$ cat src/rtl/thrive_rst_pkg.sv
// -----------------------------------------------------------------------------
// thrive_rst_pkg
// Shared types and default sizing for the PE reset sequencer.
//   rst_seq_state_e   : sequencer FSM states
//   DEF_NUM_PE        : default number of PE reset outputs
//   DEF_SYNC_STAGES   : default reset synchronizer depth
//   DEF_GAP_CYCLES    : default spacing between releases / soft-reset hold
// -----------------------------------------------------------------------------
package thrive_rst_pkg;

    typedef enum logic [2:0] {
        WAIT_SYNC = 3'd0,
        COUNT     = 3'd1,
        RUN       = 3'd2,
        SOFT_HOLD = 3'd3,
        SOFT_ACK  = 3'd4
    } rst_seq_state_e;

    localparam int DEF_NUM_PE      = 4;
    localparam int DEF_SYNC_STAGES = 2;
    localparam int DEF_GAP_CYCLES  = 16;

endpackage

$ cat src/rtl/thrive_pe_rst_seq_if.sv
// -----------------------------------------------------------------------------
// thrive_pe_rst_seq_if
// Bundles the per-PE reset outputs, the soft-reset req/ack handshake and the
// sequencer status flags.
//   soft_rst_req_i : per-PE soft-reset request (level, held until ack)
//   pe_rstn_o      : per-PE active-low reset
//   soft_rst_ack_o : per-PE soft-reset acknowledge
//   seq_done_o     : every PE released at least once since sys_rstn
//   soft_busy_o    : a soft reset is in progress
// Modports: master = requester / reset consumer side, slave = sequencer.
// -----------------------------------------------------------------------------
interface thrive_pe_rst_seq_if #(
    parameter int NUM_PE = 4
);
    logic [NUM_PE-1:0] soft_rst_req_i;
    logic [NUM_PE-1:0] pe_rstn_o;
    logic [NUM_PE-1:0] soft_rst_ack_o;
    logic              seq_done_o;
    logic              soft_busy_o;

    modport master (
        output soft_rst_req_i,
        input  pe_rstn_o,
        input  soft_rst_ack_o,
        input  seq_done_o,
        input  soft_busy_o
    );

    modport slave (
        input  soft_rst_req_i,
        output pe_rstn_o,
        output soft_rst_ack_o,
        output seq_done_o,
        output soft_busy_o
    );
endinterface

$ cat src/rtl/thrive_rst_sync.sv
// -----------------------------------------------------------------------------
// thrive_rst_sync
// Asynchronous-assert / synchronous-deassert reset synchronizer.
//   clk    : destination clock
//   rst_n  : asynchronous active-low reset
//   rst_ok : high once SYNC_STAGES ones have shifted through the chain;
//            rises on edge SYNC_STAGES-1, counting from the first edge that
//            samples rst_n high as edge 0
// -----------------------------------------------------------------------------
module thrive_rst_sync
    import thrive_rst_pkg::*;
#(
    parameter int SYNC_STAGES = DEF_SYNC_STAGES
) (
    input  logic clk,
    input  logic rst_n,
    output logic rst_ok
);

    logic [SYNC_STAGES-1:0] sync_q;

    always_ff @(posedge clk or negedge rst_n) begin
        if (!rst_n) begin
            sync_q <= '0;
        end else begin
            sync_q <= {sync_q[SYNC_STAGES-2:0], 1'b1};
        end
    end

    assign rst_ok = sync_q[SYNC_STAGES-1];

endmodule

$ cat src/rtl/thrive_pe_rst_seq.sv
// -----------------------------------------------------------------------------
// thrive_pe_rst_seq
// Per-PE reset sequencer. Synchronizes sys_rstn, releases the PE resets in
// index order GAP_CYCLES apart, then serves soft-reset requests one at a time
// (lowest index first) over a 4-phase req/ack handshake.
//   sys_clk  : system clock
//   sys_rstn : asynchronous active-low chip reset
//   rst_bus  : slave side of thrive_pe_rst_seq_if (req in; pe_rstn, ack,
//              seq_done, soft_busy out). Every output is a flop.
// -----------------------------------------------------------------------------
module thrive_pe_rst_seq
    import thrive_rst_pkg::*;
#(
    parameter int NUM_PE      = DEF_NUM_PE,
    parameter int SYNC_STAGES = DEF_SYNC_STAGES,
    parameter int GAP_CYCLES  = DEF_GAP_CYCLES
) (
    input  logic                   sys_clk,
    input  logic                   sys_rstn,
    thrive_pe_rst_seq_if.slave     rst_bus
);

    localparam int CNT_W = $clog2(GAP_CYCLES + 1);
    localparam int IDX_W = (NUM_PE > 1) ? $clog2(NUM_PE) : 1;

    rst_seq_state_e    state_q, state_d;
    logic [CNT_W-1:0]  cnt_q, cnt_d;
    logic [IDX_W-1:0]  idx_q, idx_d;
    logic [NUM_PE-1:0] pe_rstn_q, pe_rstn_d;
    logic [NUM_PE-1:0] ack_q, ack_d;
    logic              done_q, done_d;
    logic              busy_q, busy_d;

    logic              rst_ok;
    logic              cnt_term;
    logic              req_any;
    logic [IDX_W-1:0]  req_idx;
    logic              req_cur;

    thrive_rst_sync #(
        .SYNC_STAGES (SYNC_STAGES)
    ) u_sync (
        .clk    (sys_clk),
        .rst_n  (sys_rstn),
        .rst_ok (rst_ok)
    );

    assign cnt_term = (cnt_q == CNT_W'(GAP_CYCLES - 1));
    assign req_any  = |rst_bus.soft_rst_req_i;

    // Lowest-index pending request wins; scanning downward leaves the lowest.
    // req_cur is the request level of the PE currently latched in idx_q.
    always_comb begin
        req_idx = '0;
        req_cur = 1'b0;
        for (int i = NUM_PE - 1; i >= 0; i--) begin
            if (rst_bus.soft_rst_req_i[i]) begin
                req_idx = IDX_W'(i);
            end
        end
        for (int i = 0; i < NUM_PE; i++) begin
            if (idx_q == IDX_W'(i)) begin
                req_cur = rst_bus.soft_rst_req_i[i];
            end
        end
    end

    always_comb begin
        state_d   = state_q;
        cnt_d     = cnt_q;
        idx_d     = idx_q;
        pe_rstn_d = pe_rstn_q;
        ack_d     = ack_q;
        done_d    = done_q;
        busy_d    = busy_q;

        case (state_q)
            WAIT_SYNC: begin
                if (rst_ok) begin
                    state_d = COUNT;
                    cnt_d   = '0;
                    idx_d   = '0;
                end
            end

            COUNT: begin
                if (cnt_term) begin
                    cnt_d = '0;
                    for (int i = 0; i < NUM_PE; i++) begin
                        if (idx_q == IDX_W'(i)) begin
                            pe_rstn_d[i] = 1'b1;
                        end
                    end
                    if (idx_q == IDX_W'(NUM_PE - 1)) begin
                        done_d  = 1'b1;
                        state_d = RUN;
                    end else begin
                        idx_d = idx_q + IDX_W'(1);
                    end
                end else begin
                    cnt_d = cnt_q + CNT_W'(1);
                end
            end

            RUN: begin
                if (req_any) begin
                    for (int i = 0; i < NUM_PE; i++) begin
                        if (req_idx == IDX_W'(i)) begin
                            pe_rstn_d[i] = 1'b0;
                        end
                    end
                    idx_d   = req_idx;
                    cnt_d   = '0;
                    busy_d  = 1'b1;
                    state_d = SOFT_HOLD;
                end
            end

            SOFT_HOLD: begin
                if (cnt_term) begin
                    cnt_d = '0;
                    for (int i = 0; i < NUM_PE; i++) begin
                        if (idx_q == IDX_W'(i)) begin
                            pe_rstn_d[i] = 1'b1;
                            ack_d[i]     = 1'b1;
                        end
                    end
                    state_d = SOFT_ACK;
                end else begin
                    cnt_d = cnt_q + CNT_W'(1);
                end
            end

            SOFT_ACK: begin
                // A request already dropped during the hold leaves here on
                // the first edge, so its ack is a single-cycle pulse.
                if (!req_cur) begin
                    for (int i = 0; i < NUM_PE; i++) begin
                        if (idx_q == IDX_W'(i)) begin
                            ack_d[i] = 1'b0;
                        end
                    end
                    busy_d  = 1'b0;
                    state_d = RUN;
                end
            end

            default: begin
                state_d = WAIT_SYNC;
            end
        endcase
    end

    always_ff @(posedge sys_clk or negedge sys_rstn) begin
        if (!sys_rstn) begin
            state_q   <= WAIT_SYNC;
            cnt_q     <= '0;
            idx_q     <= '0;
            pe_rstn_q <= '0;
            ack_q     <= '0;
            done_q    <= 1'b0;
            busy_q    <= 1'b0;
        end else begin
            state_q   <= state_d;
            cnt_q     <= cnt_d;
            idx_q     <= idx_d;
            pe_rstn_q <= pe_rstn_d;
            ack_q     <= ack_d;
            done_q    <= done_d;
            busy_q    <= busy_d;
        end
    end

    assign rst_bus.pe_rstn_o      = pe_rstn_q;
    assign rst_bus.soft_rst_ack_o = ack_q;
    assign rst_bus.seq_done_o     = done_q;
    assign rst_bus.soft_busy_o    = busy_q;

endmodule

$ cat src/flat_wrapper.sv
// flat-port wrapper written by rule: the top's interface ports become plain ports
module thrive_pe_rst_seq_flat import thrive_rst_pkg::*;
#(
    parameter int NUM_PE      = DEF_NUM_PE,
    parameter int SYNC_STAGES = DEF_SYNC_STAGES,
    parameter int GAP_CYCLES  = DEF_GAP_CYCLES
)
  (sys_clk, sys_rstn, rst_bus_soft_rst_req_i, rst_bus_pe_rstn_o, rst_bus_soft_rst_ack_o, rst_bus_seq_done_o, rst_bus_soft_busy_o);
  thrive_pe_rst_seq_if #(.NUM_PE(NUM_PE)) rst_bus_i ();
  input  logic sys_clk;
  input  logic sys_rstn;
  input wire logic [$bits(rst_bus_i.soft_rst_req_i)-1:0] rst_bus_soft_rst_req_i;
  output wire logic [$bits(rst_bus_i.pe_rstn_o)-1:0] rst_bus_pe_rstn_o;
  output wire logic [$bits(rst_bus_i.soft_rst_ack_o)-1:0] rst_bus_soft_rst_ack_o;
  output wire logic [$bits(rst_bus_i.seq_done_o)-1:0] rst_bus_seq_done_o;
  output wire logic [$bits(rst_bus_i.soft_busy_o)-1:0] rst_bus_soft_busy_o;
  assign rst_bus_i.soft_rst_req_i = rst_bus_soft_rst_req_i;
  assign rst_bus_pe_rstn_o = rst_bus_i.pe_rstn_o;
  assign rst_bus_soft_rst_ack_o = rst_bus_i.soft_rst_ack_o;
  assign rst_bus_seq_done_o = rst_bus_i.seq_done_o;
  assign rst_bus_soft_busy_o = rst_bus_i.soft_busy_o;
  thrive_pe_rst_seq #(.NUM_PE(NUM_PE), .SYNC_STAGES(SYNC_STAGES), .GAP_CYCLES(GAP_CYCLES)) u_core (.sys_clk(sys_clk), .sys_rstn(sys_rstn), .rst_bus(rst_bus_i));
endmodule
$ cat config.mk
export PLATFORM = asap7
export DESIGN_NAME = thrive_pe_rst_seq_flat
export DESIGN_NICKNAME = d
export VERILOG_FILES = /design/src/rtl/thrive_rst_pkg.sv /design/src/rtl/thrive_pe_rst_seq_if.sv /design/src/rtl/thrive_rst_sync.sv /design/src/rtl/thrive_pe_rst_seq.sv /design/src/flat_wrapper.sv
export SDC_FILE = /design/constraint.sdc
export NUM_CORES = 1
export LEC_CHECK = 0
export BUFFER_PORTS_ARGS = -buffer_cell BUFx3_ASAP7_75t_R
export CAP_MARGIN = 20
export CORE_UTILIZATION = 55
export CORNER = WC
export CTS_BUF_LIST = BUFx8_ASAP7_75t_R BUFx16f_ASAP7_75t_R
export DETAILED_ROUTE_END_ITERATION = 6
export PLACE_DENSITY = 0.82
export SLEW_MARGIN = 20
export SYNTH_ARGS = -nofsm -noshare
export SYNTH_HDL_FRONTEND = slang
export SYNTH_SLANG_ARGS = --single-unit
$ cat constraint.sdc
# times in ps, capacitances in fF
create_clock -name sys_clk -period 790 [get_ports sys_clk]
set_input_delay 118.5 -clock sys_clk [delete_from_list [all_inputs] [get_ports sys_clk]]
set_output_delay 118.5 -clock sys_clk [all_outputs]
set_load 1 [all_outputs]
## After elaboration in Yosys (flattened, before gate mapping)

Cells that the tools add are included.
W data, S select, Z words.

| cells by class | value |
|---|---|
| equal/unequal tests | 35 |
| reduce and logical (&&, ||, !) cells | 23 |
| add/subtract/negate cells | 2 |
| muxes and demuxes | 44 |

Operators by type and width:

| kind | count |
|---|---|
| $reduce_and A5 Y1 | 9 |
| $ne A2 B1 Y1 const B | 21 |
| $mux W1 | 18 |
| $mux W3 | 6 |
| $mux W2 | 8 |
| $pmux W4 S2 | 2 |
| $mux W5 | 3 |
| $pmux W3 S5 | 1 |
| $pmux W5 S3 | 1 |
| $mux W4 | 3 |
| $reduce_and A3 Y1 | 3 |
| $eq A2 B2 Y1 const B | 4 |
| $eq A3 B2 Y1 const B | 2 |
| $ne A2 B2 Y1 const B | 3 |
| $pmux W2 S3 | 1 |
| $reduce_and A6 Y1 | 1 |
| $reduce_bool A2 Y1 | 3 |
| $reduce_bool A3 Y1 | 2 |
| $add A5 B1 Y5 const B | 1 |
| $eq A5 B4 Y1 const B | 1 |
| $eq A2 B1 Y1 const B | 2 |
| $logic_not A2 Y1 | 2 |
| $reduce_or A4 Y1 | 1 |
| $eq A3 B1 Y1 const B | 1 |
| other kinds (5) | 5 |

| word-level totals | value |
|---|---|
| logic and storage cells | 118 |
| register bits | 22 |
| output and inout port bits | 10 |

## Depth between registers and ports, before layout

Gate-level depths: netlist (run 1).

| depth | value |
|---|---|
| word-level depth | 8 |
| depth in mapped cells | 8 |
| mapped depth without buffers | 5 |

## Modules after synthesis

Synthesis (run 1) repeated with hierarchy kept, for this count alone.

| second synthesis, totals | value |
|---|---|
| cells, all modules | 146 |
| area total of the unflattened synthesis | 19.785 µm² |

By module, submodules not included:

| module | cells an instance | times used | area each (µm²) |
|---|---|---|---|
| thrive_pe_rst_seq | 141 | 1 | 18.837 |
| thrive_rst_sync | 5 | 1 | 0.948 |

## Worst setup path after synthesis (run 1)

No wires, ideal clock.

| path | value |
|---|---|
| kind | flip-flop to flip-flop |
| from | register u_core.state_q[0] |
| to | register u_core.cnt_q[3] |
| period minus slack after synthesis | 436.4 ps |
| setup time | 36.0 ps |
| arrival time | 400.4 ps |
| slack | 353.6 ps |
| data required time | 754.0 ps |
| stages on the path, launching flop included | 7 |
| cells stage by stage | DFFASRHQNx1 NAND2x2 OR5x1 BUFx2 AND5x1 AND4x1 AO221x1 |

| between the ends | value |
|---|---|
| longest elaborated chain between the ends | 4 |
| elaborated cells on any way between the ends | 10 |
| classes of those cells | eq/ne (5); mux (1); reduce/logical (4) |

RTL lines:

| what | line | text |
|---|---|---|
| start: declaration | thrive_pe_rst_seq.sv:26 | `rst_seq_state_e state_q, state_d;` |
| start signal: assignment | thrive_pe_rst_seq.sv:164 | `state_q <= state_d;` |
| $eq A3 B1 Y1 / $eq A3 B2 Y1 (equally long branches) | thrive_pe_rst_seq.sv:77 | `case (state_q)` |
| $reduce_or A2 Y1 (no source line) | -- |  |
| $reduce_bool A3 Y1 (no source line) | -- |  |
| $reduce_and A3 Y1 (no source line) | -- |  |
| end signal: assignment | thrive_pe_rst_seq.sv:165 | `cnt_q <= cnt_d;` |
| end: declaration | thrive_pe_rst_seq.sv:27 | `logic [CNT_W-1:0] cnt_q, cnt_d;` |

Several ways; a longest one is shown, not always the timed one.
A chain may end at the register's enable or synchronous reset.

==> flow_metrics.py, run 1 <==
metrics = {
    "timing": {
        "setup_violations": 0,
        "fin_hold_ws_ps": 59.0,
        "worst_pin_slew_ps": 172,
        "period_share": 0.635,
        "fmax_ghz": 1.99,
        "rsz0062_at_grt": "no",
        "slew_viol_final": 0,
        "maxSlewHeadroom": 0.461,
        "final-hold-violation-count": 0,
        "setup_tns_ps": 0,
        "fin_worst_skew_ps": 2.36,
        "period_minus_slack_ps": 502,
        "layout_setup_ws_ps": 288,
    },
    "cts": {
        "clock_sinks": 22,
        "cts_tree": "done",
        "clk-insertion-delay-late_ps": 64,
        "cts_buffers": 3,
        "holdBufCountCts": 0,
        "ctsResizeCount": 0,
        "cts_max_level": 1,
        "clkTransAtPathRegs_ps": 23,
        "cts_setup_buffers": 0,
        "cts_max_path_buffers": 2,
        "clock-root-buffer": "BUFx8",
    },
    "routing": {
        "ant_nets": 0,
        "via_per_inst": 6.47,
        "first_pass_iters": 2,
        "wl_per_cell_um": 1.54,
        "maxUsedRoutingLayer": "M5",
        "vias": 1416,
        "drc": 0,
        "wl_um": 338,
        "wl_m4_um": 32,
        "drtIter0Drc": 27,
        "wl_m2_um": 121,
        "m3WireLength_um": 169,
    },
    "layout": {
        "drive_gt1_frac": 0.243,
        "final_common_cell": "INVx1",
        "area_growth_pct": 18.5,
        "layout.nets": 184,
        "antenna_cells": 0,
        "final_cell_mix": "INVx1 (24), TIEHIx1 (23), DFFASRHQNx1 (22)",
    },
    "status": {
        "status": "finished, final reports clean",
    },
    "logic_synthesis": {
        "syn_inst": 143,
        "synth_warnings": 1,
        "postSynthAreaPerCell_um2": 0.136,
        "yosysUniqueCellTypes": 30,
        "syn_area_um2": 19.4,
        "ys_seq_area_frac": 0.429,
        "synth_seq_cells": 22,
    },
    "setup_path": {
        "arrival_ps": 537,
        "critPathMaxStageDelay_ps": 155,
        "r2r_setup_slack_ps": 288,
        "timing.rr.start": "u_core.idx_q[1]$_DFFE_PN0P_",
        "rr_endpoint": "u_core.cnt_q[2]$_DFFE_PN0P_",
        "crit_fanout": 13,
        "critPathKind": "reg -> reg",
        "worst_path_max_delay_cell": "DFFASRHQNx1",
        "required_ps": 826,
        "worstPathCellList": "NOR3x1 > OR4x1 > OR3x1 > NAND2x1 > OA21x2",
        "crit_path_start_kind": "flop",
        "rr_worst_depth": 5,
        "critPathCaptureType": "flop",
    },
    "placement": {
        "gp_congestion": 0.491,
        "pre_cts_slack_ps": 297,
        "port_buffers": 15,
        "hpwl_um": 255,
    },
    "floorplanning": {
        "die-area_um2": 63.1,
        "core.rowCount": 21,
        "start_util": 0.582,
        "die_h_um": 7.94,
        "die_x_um": 7.94,
        "ios": 16,
        "core-area_um2": 33.4,
    },
    "global_routing": {
        "grt_first_pass_wirelength_um": 558,
        "grtUsageTotal": 0.0720,
        "grt_pass1_vias": 1271,
        "grt_max_degree": 23,
        "grt_overflow_total": 0,
    },
    "power": {
        "power.density_mw_per_mm2": 4830,
        "vdd_drop_max_v": 0.00313,
        "power.leakage_nw": 233,
    },
    "min_path": {
        "hold_path_class": "in -> async",
    },
    "job": {
        "maxCapViolations": 0,
    },
}
cell families after synthesis:
family | share of synthesized area
and+or+nand+nor | 0.255
AOI/OAI and AO/OA | 0.194
buffers and inverters | 0.0946
DFF | 0.429
xor gates and xnor gates | 0.0248
other | 0.00225
flip-flops by register name (all words and copies together), names as in the netlist:
name / cells
u_core.rst_bus.pe_rstn_o: 4
u_core.idx_q: 2
u_core.cnt_q: 5
u_core.u_sync.sync_q: 2
u_core.state_q: 3
u_core.rst_bus.seq_done_o: 1
u_core.rst_bus.soft_rst_ack_o: 4
u_core.rst_bus.soft_busy_o: 1
layout make-up:
cell class              count  area [um^2]
fillers                   165         10.4
inverters                  27         1.22
multi-input cells          86         9.20
clock buffers               4        0.700
flip-flops and latches     22         8.34
tie cells                  23         1.01
repair buffers             15         1.31
well taps                  42         1.22
cell usage after synthesis:
cell type	n	share of area
NOR2x1	6	0.027
DFFASRHQNx1	22	0.43
AOI22x1	2	0.015
INVx2	3	0.0090
NAND2x2	1	0.0075
OR2x2	2	0.0090
INVx1	24	0.054
XNOR2x2	3	0.025
AO32x1	2	0.012
BUFx4f	2	0.012
AND2x2	1	0.0045
AND5x1	2	0.012
OA211x2	2	0.012
BUFx3	1	0.0045
OR5x1	2	0.012
OR3x1	12	0.054
AO21x1	4	0.018
AND4x1	5	0.026
NAND3x1	3	0.025
AOI21x1	7	0.042
OAI21x1	3	0.018
OR4x1	3	0.016
AO22x1	1	0.0068
TIEHIx1	1	0.0023
OA21x2	12	0.063
AND3x1	7	0.032
NOR3x1	2	0.017
AO221x1	1	0.0075
NAND2x1	3	0.014
BUFx2	4	0.015
metrics by stage:
step / power (mW) / instance area [um^2] / cells / util
final: 0.111 / 23.0 / 219 / 0.689
after global routing: 0.114 / 23.0 / 219 / 0.689
after CTS: 0.111 / 23.0 / 219 / 0.689
after detailed placement: 0.0894 / 22.3 / 215 / 0.668
after global placement: 0.0887 / 22.3 / 215 / 0.668
after floorplan: 0.0832 / 20.4 / 165 / -
worst max-delay path, delay by kind of cell, from the launching register on:
kind             cells  cell delay (ps)
AND/OR/NAND/NOR      4              271
flip-flops           1              155
AO/OA/AOI/OAI        1               44
metal layers:
layer,up-vias,global-route usage
M7,-,0
M6,0,0
M4,15,0.0193
M3,107,0.142
M2,759,0.159
M1,535,-
M5,0,0.0329
how the worst max path moves through the flow:
stage / startpoint / end / slack [ps] / cells past startpoint
2_1_floorplan: u_core.state_q[0]$_DFFE_PN0P_ / u_core.cnt_q[3]$_DFFE_PN0P_ / 354 / 6
3_3_place_gp: u_core.idx_q[1]$_DFFE_PN0P_ / u_core.cnt_q[0]$_DFFE_PN0P_ / 303 / 5
3_5_place_dp: u_core.idx_q[1]$_DFFE_PN0P_ / u_core.cnt_q[2]$_DFFE_PN0P_ / 297 / 5
4_1_cts: u_core.idx_q[1]$_DFFE_PN0P_ / u_core.cnt_q[2]$_DFFE_PN0P_ / 293 / 5
5_1_grt: u_core.idx_q[1]$_DFFE_PN0P_ / u_core.cnt_q[2]$_DFFE_PN0P_ / 278 / 5
6_report: u_core.idx_q[1]$_DFFE_PN0P_ / u_core.cnt_q[2]$_DFFE_PN0P_ / 288 / 5
where the power goes:
part           internal (mW)  leakage (nW)  total, mW  switching (mW)
registers             0.0324          56.8     0.0433          0.0108
clock network         0.0134          13.2     0.0214         0.00791
logic                 0.0254           163     0.0465          0.0209
Note: power is estimated with default switching activity, not from simulation.
==> run 2: changes to the inputs <==
- CORE_UTILIZATION: 55 -> 52
- PLACE_DENSITY: 0.82 -> 0.81
- clock period: 790 -> 416 ps (I/O delays scaled with it)
==> run 2 against run 1 <==
Effect of this change: sequential share of layout area fell by 2.3 points; design area up 6.8%; utilization shrank 0.51 points; flip-flop and latch count stayed put; critical path depth rose by 1; global-route usage is 0.26 points higher; sequential power is 64% higher; non-clock buffer count increased by 20; hold slack worse by 55 ps; largest power group unchanged.
==> flow_metrics.py, run 2 (same netlist as run 1, synthesis figures left out) <==
metrics = {
    "setup_path": {
        "crit_family": "simple AND/OR/NAND/NOR gates",
        "critPathMaxStageDelay_ps": 117,
        "crit_fanout": 8,
        "worst_path_max_delay_cell": "DFFASRHQNx1",
        "critPathCaptureType": "flop",
        "critPathKind": "reg -> reg",
        "crit_path_start_kind": "flop",
        "critPathBufInv": 2,
        "worstPathCellList": "BUFx2 > OR4x1 > OR3x1 > BUFx6f > NAND3x1 > AO32x1",
        "required_ps": 454,
        "arrival_ps": 446,
    },
    "timing": {
        "period_share": 0.982,
        "maxSlewHeadroom": 0.673,
        "slew_viol_final": 0,
        "worst_pin_slew_ps": 105,
        "fin_worst_skew_ps": 2.68,
        "rsz0062_at_grt": "yes",
        "fmax_ghz": 2.45,
        "setup_violations": 0,
        "final-hold-violation-count": 0,
        "period_minus_slack_ps": 409,
    },
    "layout": {
        "final_common_cell": "INVx1",
        "regMostFlops": "u_core.cnt_q",
        "fin_util": 0.684,
        "layout.nets": 204,
        "area_growth_pct": 26.6,
        "finalNonFillerCells": 241,
        "drive_gt1_frac": 0.320,
        "largest_reg_flops": 5,
        "final_cell_mix": "INVx1 (24), TIEHIx1 (23), DFFASRHQNx1 (22)",
        "antenna_cells": 0,
    },
    "cts": {
        "cts_tree": "done",
        "holdBufCountCts": 0,
        "cts_max_level": 1,
        "clkTransAtPathRegs_ps": 24,
        "clock_sinks": 22,
        "cts_max_path_buffers": 2,
        "clk-insertion-delay-late_ps": 64,
        "clock-root-buffer": "BUFx8",
        "cts_buffers": 3,
    },
    "placement": {
        "port_buffers": 15,
        "dp.cells": 235,
        "hpwl_um": 297,
        "gp_congestion": 0.507,
    },
    "global_routing": {
        "grtUsageTotal": 0.0746,
        "grt_pass1_vias": 1386,
        "grt_max_degree": 23,
        "grt_overflow_total": 0,
        "grt_first_pass_wirelength_um": 626,
    },
    "power": {
        "vdd_drop_max_v": 0.00350,
        "power.leakage_nw": 263,
        "power.density_mw_per_mm2": 8970,
    },
    "routing": {
        "drc": 0,
        "drtIter0Drc": 43,
        "ant_nets": 0,
        "wl_um": 376,
        "vias": 1483,
        "first_pass_iters": 4,
        "via_per_inst": 6.15,
        "wl_per_cell_um": 1.56,
    },
    "min_path": {
        "hold_path_class": "in -> async",
    },
    "floorplanning": {
        "core-area_um2": 35.9,
        "die_h_um": 8.11,
        "ios": 16,
        "die_x_um": 8.11,
        "core.rowCount": 22,
        "start_util": 0.541,
        "die-area_um2": 65.8,
    },
    "job": {
        "maxCapViolations": 0,
    },
    "status": {
        "status": "finished, final reports clean",
    },
}
-- run 2: final timing paths --
check,slack [ps],endpoint,cells past startpoint,start
max,7,u_core.rst_bus.soft_busy_o$_DFFE_PN0P_,6,u_core.state_q[2]$_DFFE_PN0P_
min,4,u_core.rst_bus.soft_rst_ack_o[3]$_DFFE_PN0P_,1,sys_rstn
max reg2reg,7,u_core.rst_bus.soft_busy_o$_DFFE_PN0P_,6,u_core.state_q[2]$_DFFE_PN0P_
max in group asynchronous,383,u_core.cnt_q[2]$_DFFE_PN0P_,1,sys_rstn
min reg2reg,71,u_core.u_sync.sync_q[1]$_DFF_PN0_,1,u_core.u_sync.sync_q[0]$_DFF_PN0_
min in group sys_clk,10,u_core.rst_bus.pe_rstn_o[2]$_DFFE_PN0P_,2,rst_bus_soft_rst_req_i[2]
-- run 2: area by class of cell --
class | instances | area [um^2]
fillers | 194 | 11.3
multi-input cells | 86 | 9.20
flip-flops and latches | 22 | 8.34
repair buffers | 35 | 2.93
well taps | 44 | 1.28
inverters | 27 | 1.22
tie cells | 23 | 1.01
clock buffers | 3 | 0.525
clock inverters | 1 | 0.0729
-- run 2: worst reg2reg max path: cells and delay by family, from the launching register on --
| kind | cells | stage delay [ps] |
|---|---|---|
| flip-flops | 1 | 117 |
| AND/OR/NAND/NOR | 3 | 140 |
| AO/OA/AOI/OAI | 1 | 40 |
| buffers and inverters | 2 | 84 |
-- run 2: through the flow --
stage	instance area, um^2	hold slack, ps	setup slack (ps)	total power [mW]	setup TNS (ps)
final	24.6	4.21	7.31	0.221	0
after global routing	24.6	4.07	-2.63	0.229	-2.63
after CTS	24.4	4.26	3.59	0.221	0
after detailed placement	23.8	72.2	6.09	0.185	0
after global placement	23.8	70.7	10.3	0.183	0
after floorplan	20.4	34.2	-14.0	0.158	-63.8
-- run 2: power breakdown --
group | total (mW) | switching (mW) | internal [mW]
clock network | 0.0358 | 0.0158 | 0.0200
registers | 0.0710 | 0.00936 | 0.0616
logic | 0.114 | 0.0542 | 0.0594
-- run 2: what timing repair did --
item	4_1_cts	5_1_grt
endpoints found under the setup margin	0	2
resized for setup	0	0
endpoints found under the hold margin	0	0
setup buffers	0	2
-- run 2: layer usage --
layer	up-vias	track usage	routed length, um
M7	-	0	0
M6	0	0	0
M5	0	0.0295	11
M4	14	0.0156	30
M3	95	0.164	204
M2	799	0.154	130
M1	575	-	-
==> run 3: changes to the inputs <==
- ABC_AREA: default -> 1
- CORE_UTILIZATION: 52 -> 54
- PLACE_DENSITY: 0.81 -> 0.83
==> run 3 against run 2 <==
Effect of this change: non-clock buffer count down 8; cell count up 20%; via count up 14%; register-to-register slack better by 7 ps; hold slack worse by 2.1 ps; clock power up 16%; total power down 62%; combinational power down 95%; global-route usage down 0.58 points; synthesized cell count up 34%; setup slack better by 7.1 ps; critical path type unchanged; highest routed layer unchanged.
==> flow_metrics.py, run 3 <==
metrics = {
    "cts": {
        "cts_setup_buffers": 0,
        "clock-root-buffer": "BUFx8",
        "ctsResizeCount": 0,
        "cts_buffers": 3,
        "clkTransAtPathRegs_ps": 25,
        "cts_max_path_buffers": 2,
        "cts_tree": "done",
        "clock_sinks": 22,
        "cts_max_level": 1,
        "holdBufCountCts": 0,
        "clk-insertion-delay-late_ps": 65,
    },
    "timing": {
        "maxSlewHeadroom": 0.656,
        "period_share": 0.965,
        "final-hold-violation-count": 0,
        "slew_viol_final": 0,
        "fin_worst_skew_ps": 2.67,
        "rsz0062_at_grt": "no",
        "fmax_ghz": 2.49,
        "setup_violations": 0,
        "setup_tns_ps": 0,
        "period_minus_slack_ps": 402,
        "worst_pin_slew_ps": 110,
    },
    "layout": {
        "largest_reg_flops": 5,
        "regMostFlops": "u_core.cnt_q",
        "drive_gt1_frac": 0.232,
        "final_cell_mix": "INVx1 (31), NAND2x1 (31), TIEHIx1 (23)",
        "antenna_cells": 0,
        "area_growth_pct": 19.8,
        "layout.nets": 248,
    },
    "global_routing": {
        "grt_overflow_total": 0,
        "grt_max_degree": 23,
        "grt_first_pass_wirelength_um": 678,
        "grtUsageTotal": 0.0688,
        "grt_pass1_vias": 1520,
    },
    "power": {
        "total_power_uw": 83.8,
        "power.leakage_nw": 369,
        "vdd_drop_max_v": 0.00111,
        "power.density_mw_per_mm2": 2810,
    },
    "logic_synthesis": {
        "postSynthAreaPerCell_um2": 0.130,
        "async_reset_ff_frac": 1.00,
        "synth_top_cell_by_area": "DFFASRHQNx1",
        "synth_top_area_frac": 0.335,
        "ys.flop_type": "DFFASRHQNx1",
        "syn_inst": 191,
        "syn_area_um2": 24.9,
        "yosysUniqueCellTypes": 29,
        "ys_seq_area_frac": 0.335,
        "synth_seq_cells": 22,
        "synthTopCellsByCount": "INVx1 (31), NAND2x1 (31), DFFASRHQNx1 (22), OAI21x1 (22), AOI21x1 (18)",
        "netlist_top_cells_area": "DFFASRHQNx1 (34%), NAND2x1 (11%), OAI21x1 (10%)",
        "synth_warnings": 1,
    },
    "routing": {
        "wl_um": 400,
        "first_pass_iters": 2,
        "wl_per_cell_um": 1.38,
        "via_per_inst": 5.87,
        "drc": 0,
        "vias": 1696,
        "drtIter0Drc": 10,
        "ant_nets": 0,
    },
    "setup_path": {
        "critPathKind": "reg -> reg",
        "required_ps": 453,
        "timing.rr.start": "u_core.state_q[2]$_DFFE_PN0P_",
        "rr_endpoint": "u_core.state_q[0]$_DFFE_PN0P_",
        "crit_fanout": 6,
        "crit_path_start_kind": "flop",
        "rr_worst_depth": 7,
        "critPathCaptureType": "flop",
        "r2r_setup_slack_ps": 14,
        "arrival_ps": 439,
    },
    "status": {
        "status": "finished, final reports clean",
    },
    "floorplanning": {
        "die-area_um2": 77.2,
        "start_util": 0.569,
        "die_h_um": 8.79,
        "core-area_um2": 43.7,
        "core.rowCount": 24,
        "die_x_um": 8.79,
        "ios": 16,
    },
    "placement": {
        "port_buffers": 15,
        "hpwl_um": 329,
        "gp_congestion": 0.502,
    },
    "min_path": {
        "hold_path_class": "in -> async",
    },
    "job": {
        "maxCapViolations": 0,
    },
}
## run 3: worst max path at each step
stage	to	from	cells after the start	slack [ps]
finish	u_core.state_q[0]$_DFFE_PN0P_	u_core.state_q[2]$_DFFE_PN0P_	7	14
global route	u_core.rst_bus.soft_rst_ack_o[2]$_DFFE_PN0P_	u_core.idx_q[0]$_DFFE_PN0P_	7	3
CTS	u_core.state_q[0]$_DFFE_PN0P_	u_core.state_q[2]$_DFFE_PN0P_	7	18
detailed placement	u_core.rst_bus.soft_rst_ack_o[0]$_DFFE_PN0P_	u_core.idx_q[0]$_DFFE_PN0P_	7	19
global placement	u_core.state_q[0]$_DFFE_PN0P_	u_core.state_q[2]$_DFFE_PN0P_	7	23
floorplan	u_core.state_q[1]$_DFFE_PN0P_	u_core.state_q[2]$_DFFE_PN0P_	8	6
## run 3: power breakdown
group / leakage [nW] / internal (mW) / switching (mW) / total, mW
Combinational: 301 / 0.00148 / 0.00432 / 0.00610
Clock: 13.2 / 0.0255 / 0.0159 / 0.0414
Sequential: 55.4 / 0.0362 / 0.0000555 / 0.0363
## run 3: stage by stage
step / util / cell area [um^2] / worst slack, ps / cells / hold slack [ps]
after floorplan: - / 25.8 / 5.74 / 213 / 34.2
after global placement: 0.665 / 29.1 / 22.5 / 285 / 67.5
after detailed placement: 0.665 / 29.1 / 19.2 / 285 / 68.1
after CTS: 0.681 / 29.8 / 17.6 / 289 / 3.68
after global routing: 0.681 / 29.8 / 3.03 / 289 / 5.04
final: 0.681 / 29.8 / 14.4 / 289 / 2.07
## run 3: kinds of logic (layout without fill, tap and decap cells)
group / count (synthesis) / count (layout) / share of synthesized area
and+or+nand+nor: 81 / 81 / 0.345
AOI/OAI and AO/OA: 48 / 48 / 0.228
buffers and inverters: 38 / 66 / 0.0832
DFF: 22 / 22 / 0.335
other: 1 / 23 / 0.00176
xor gates and xnor gates: 1 / 1 / 0.00645
## run 3: area by class of cell
cell class,count,area [um^2]
Tap cell,48,1.40
Inverter,35,1.65
Multi-Input combinational cell,130,14.4
Tie cell,23,1.01
Timing Repair Buffer,27,2.27
Clock buffer,4,0.700
Sequential cell,22,8.34
Fill cell,244,14.0
## run 3: critical path: stages (launching register included)
cell,delay [ps]
DFFASRHQNx1,93
BUFx2,53
NAND3x2,35
OAI21x1,59
INVx1,43
NAND2x1,41
NOR2x1,28
OAI21x1,20
## run 3: routing by layer
layer  track usage  up-vias  routed length (um)
M5          0.0219        0                  11
M2           0.159      929                 158
M1               -      681                   -
M4          0.0172       12                  29
M3           0.137       74                 201
M6               0        0                   0
M7               0        -                   0
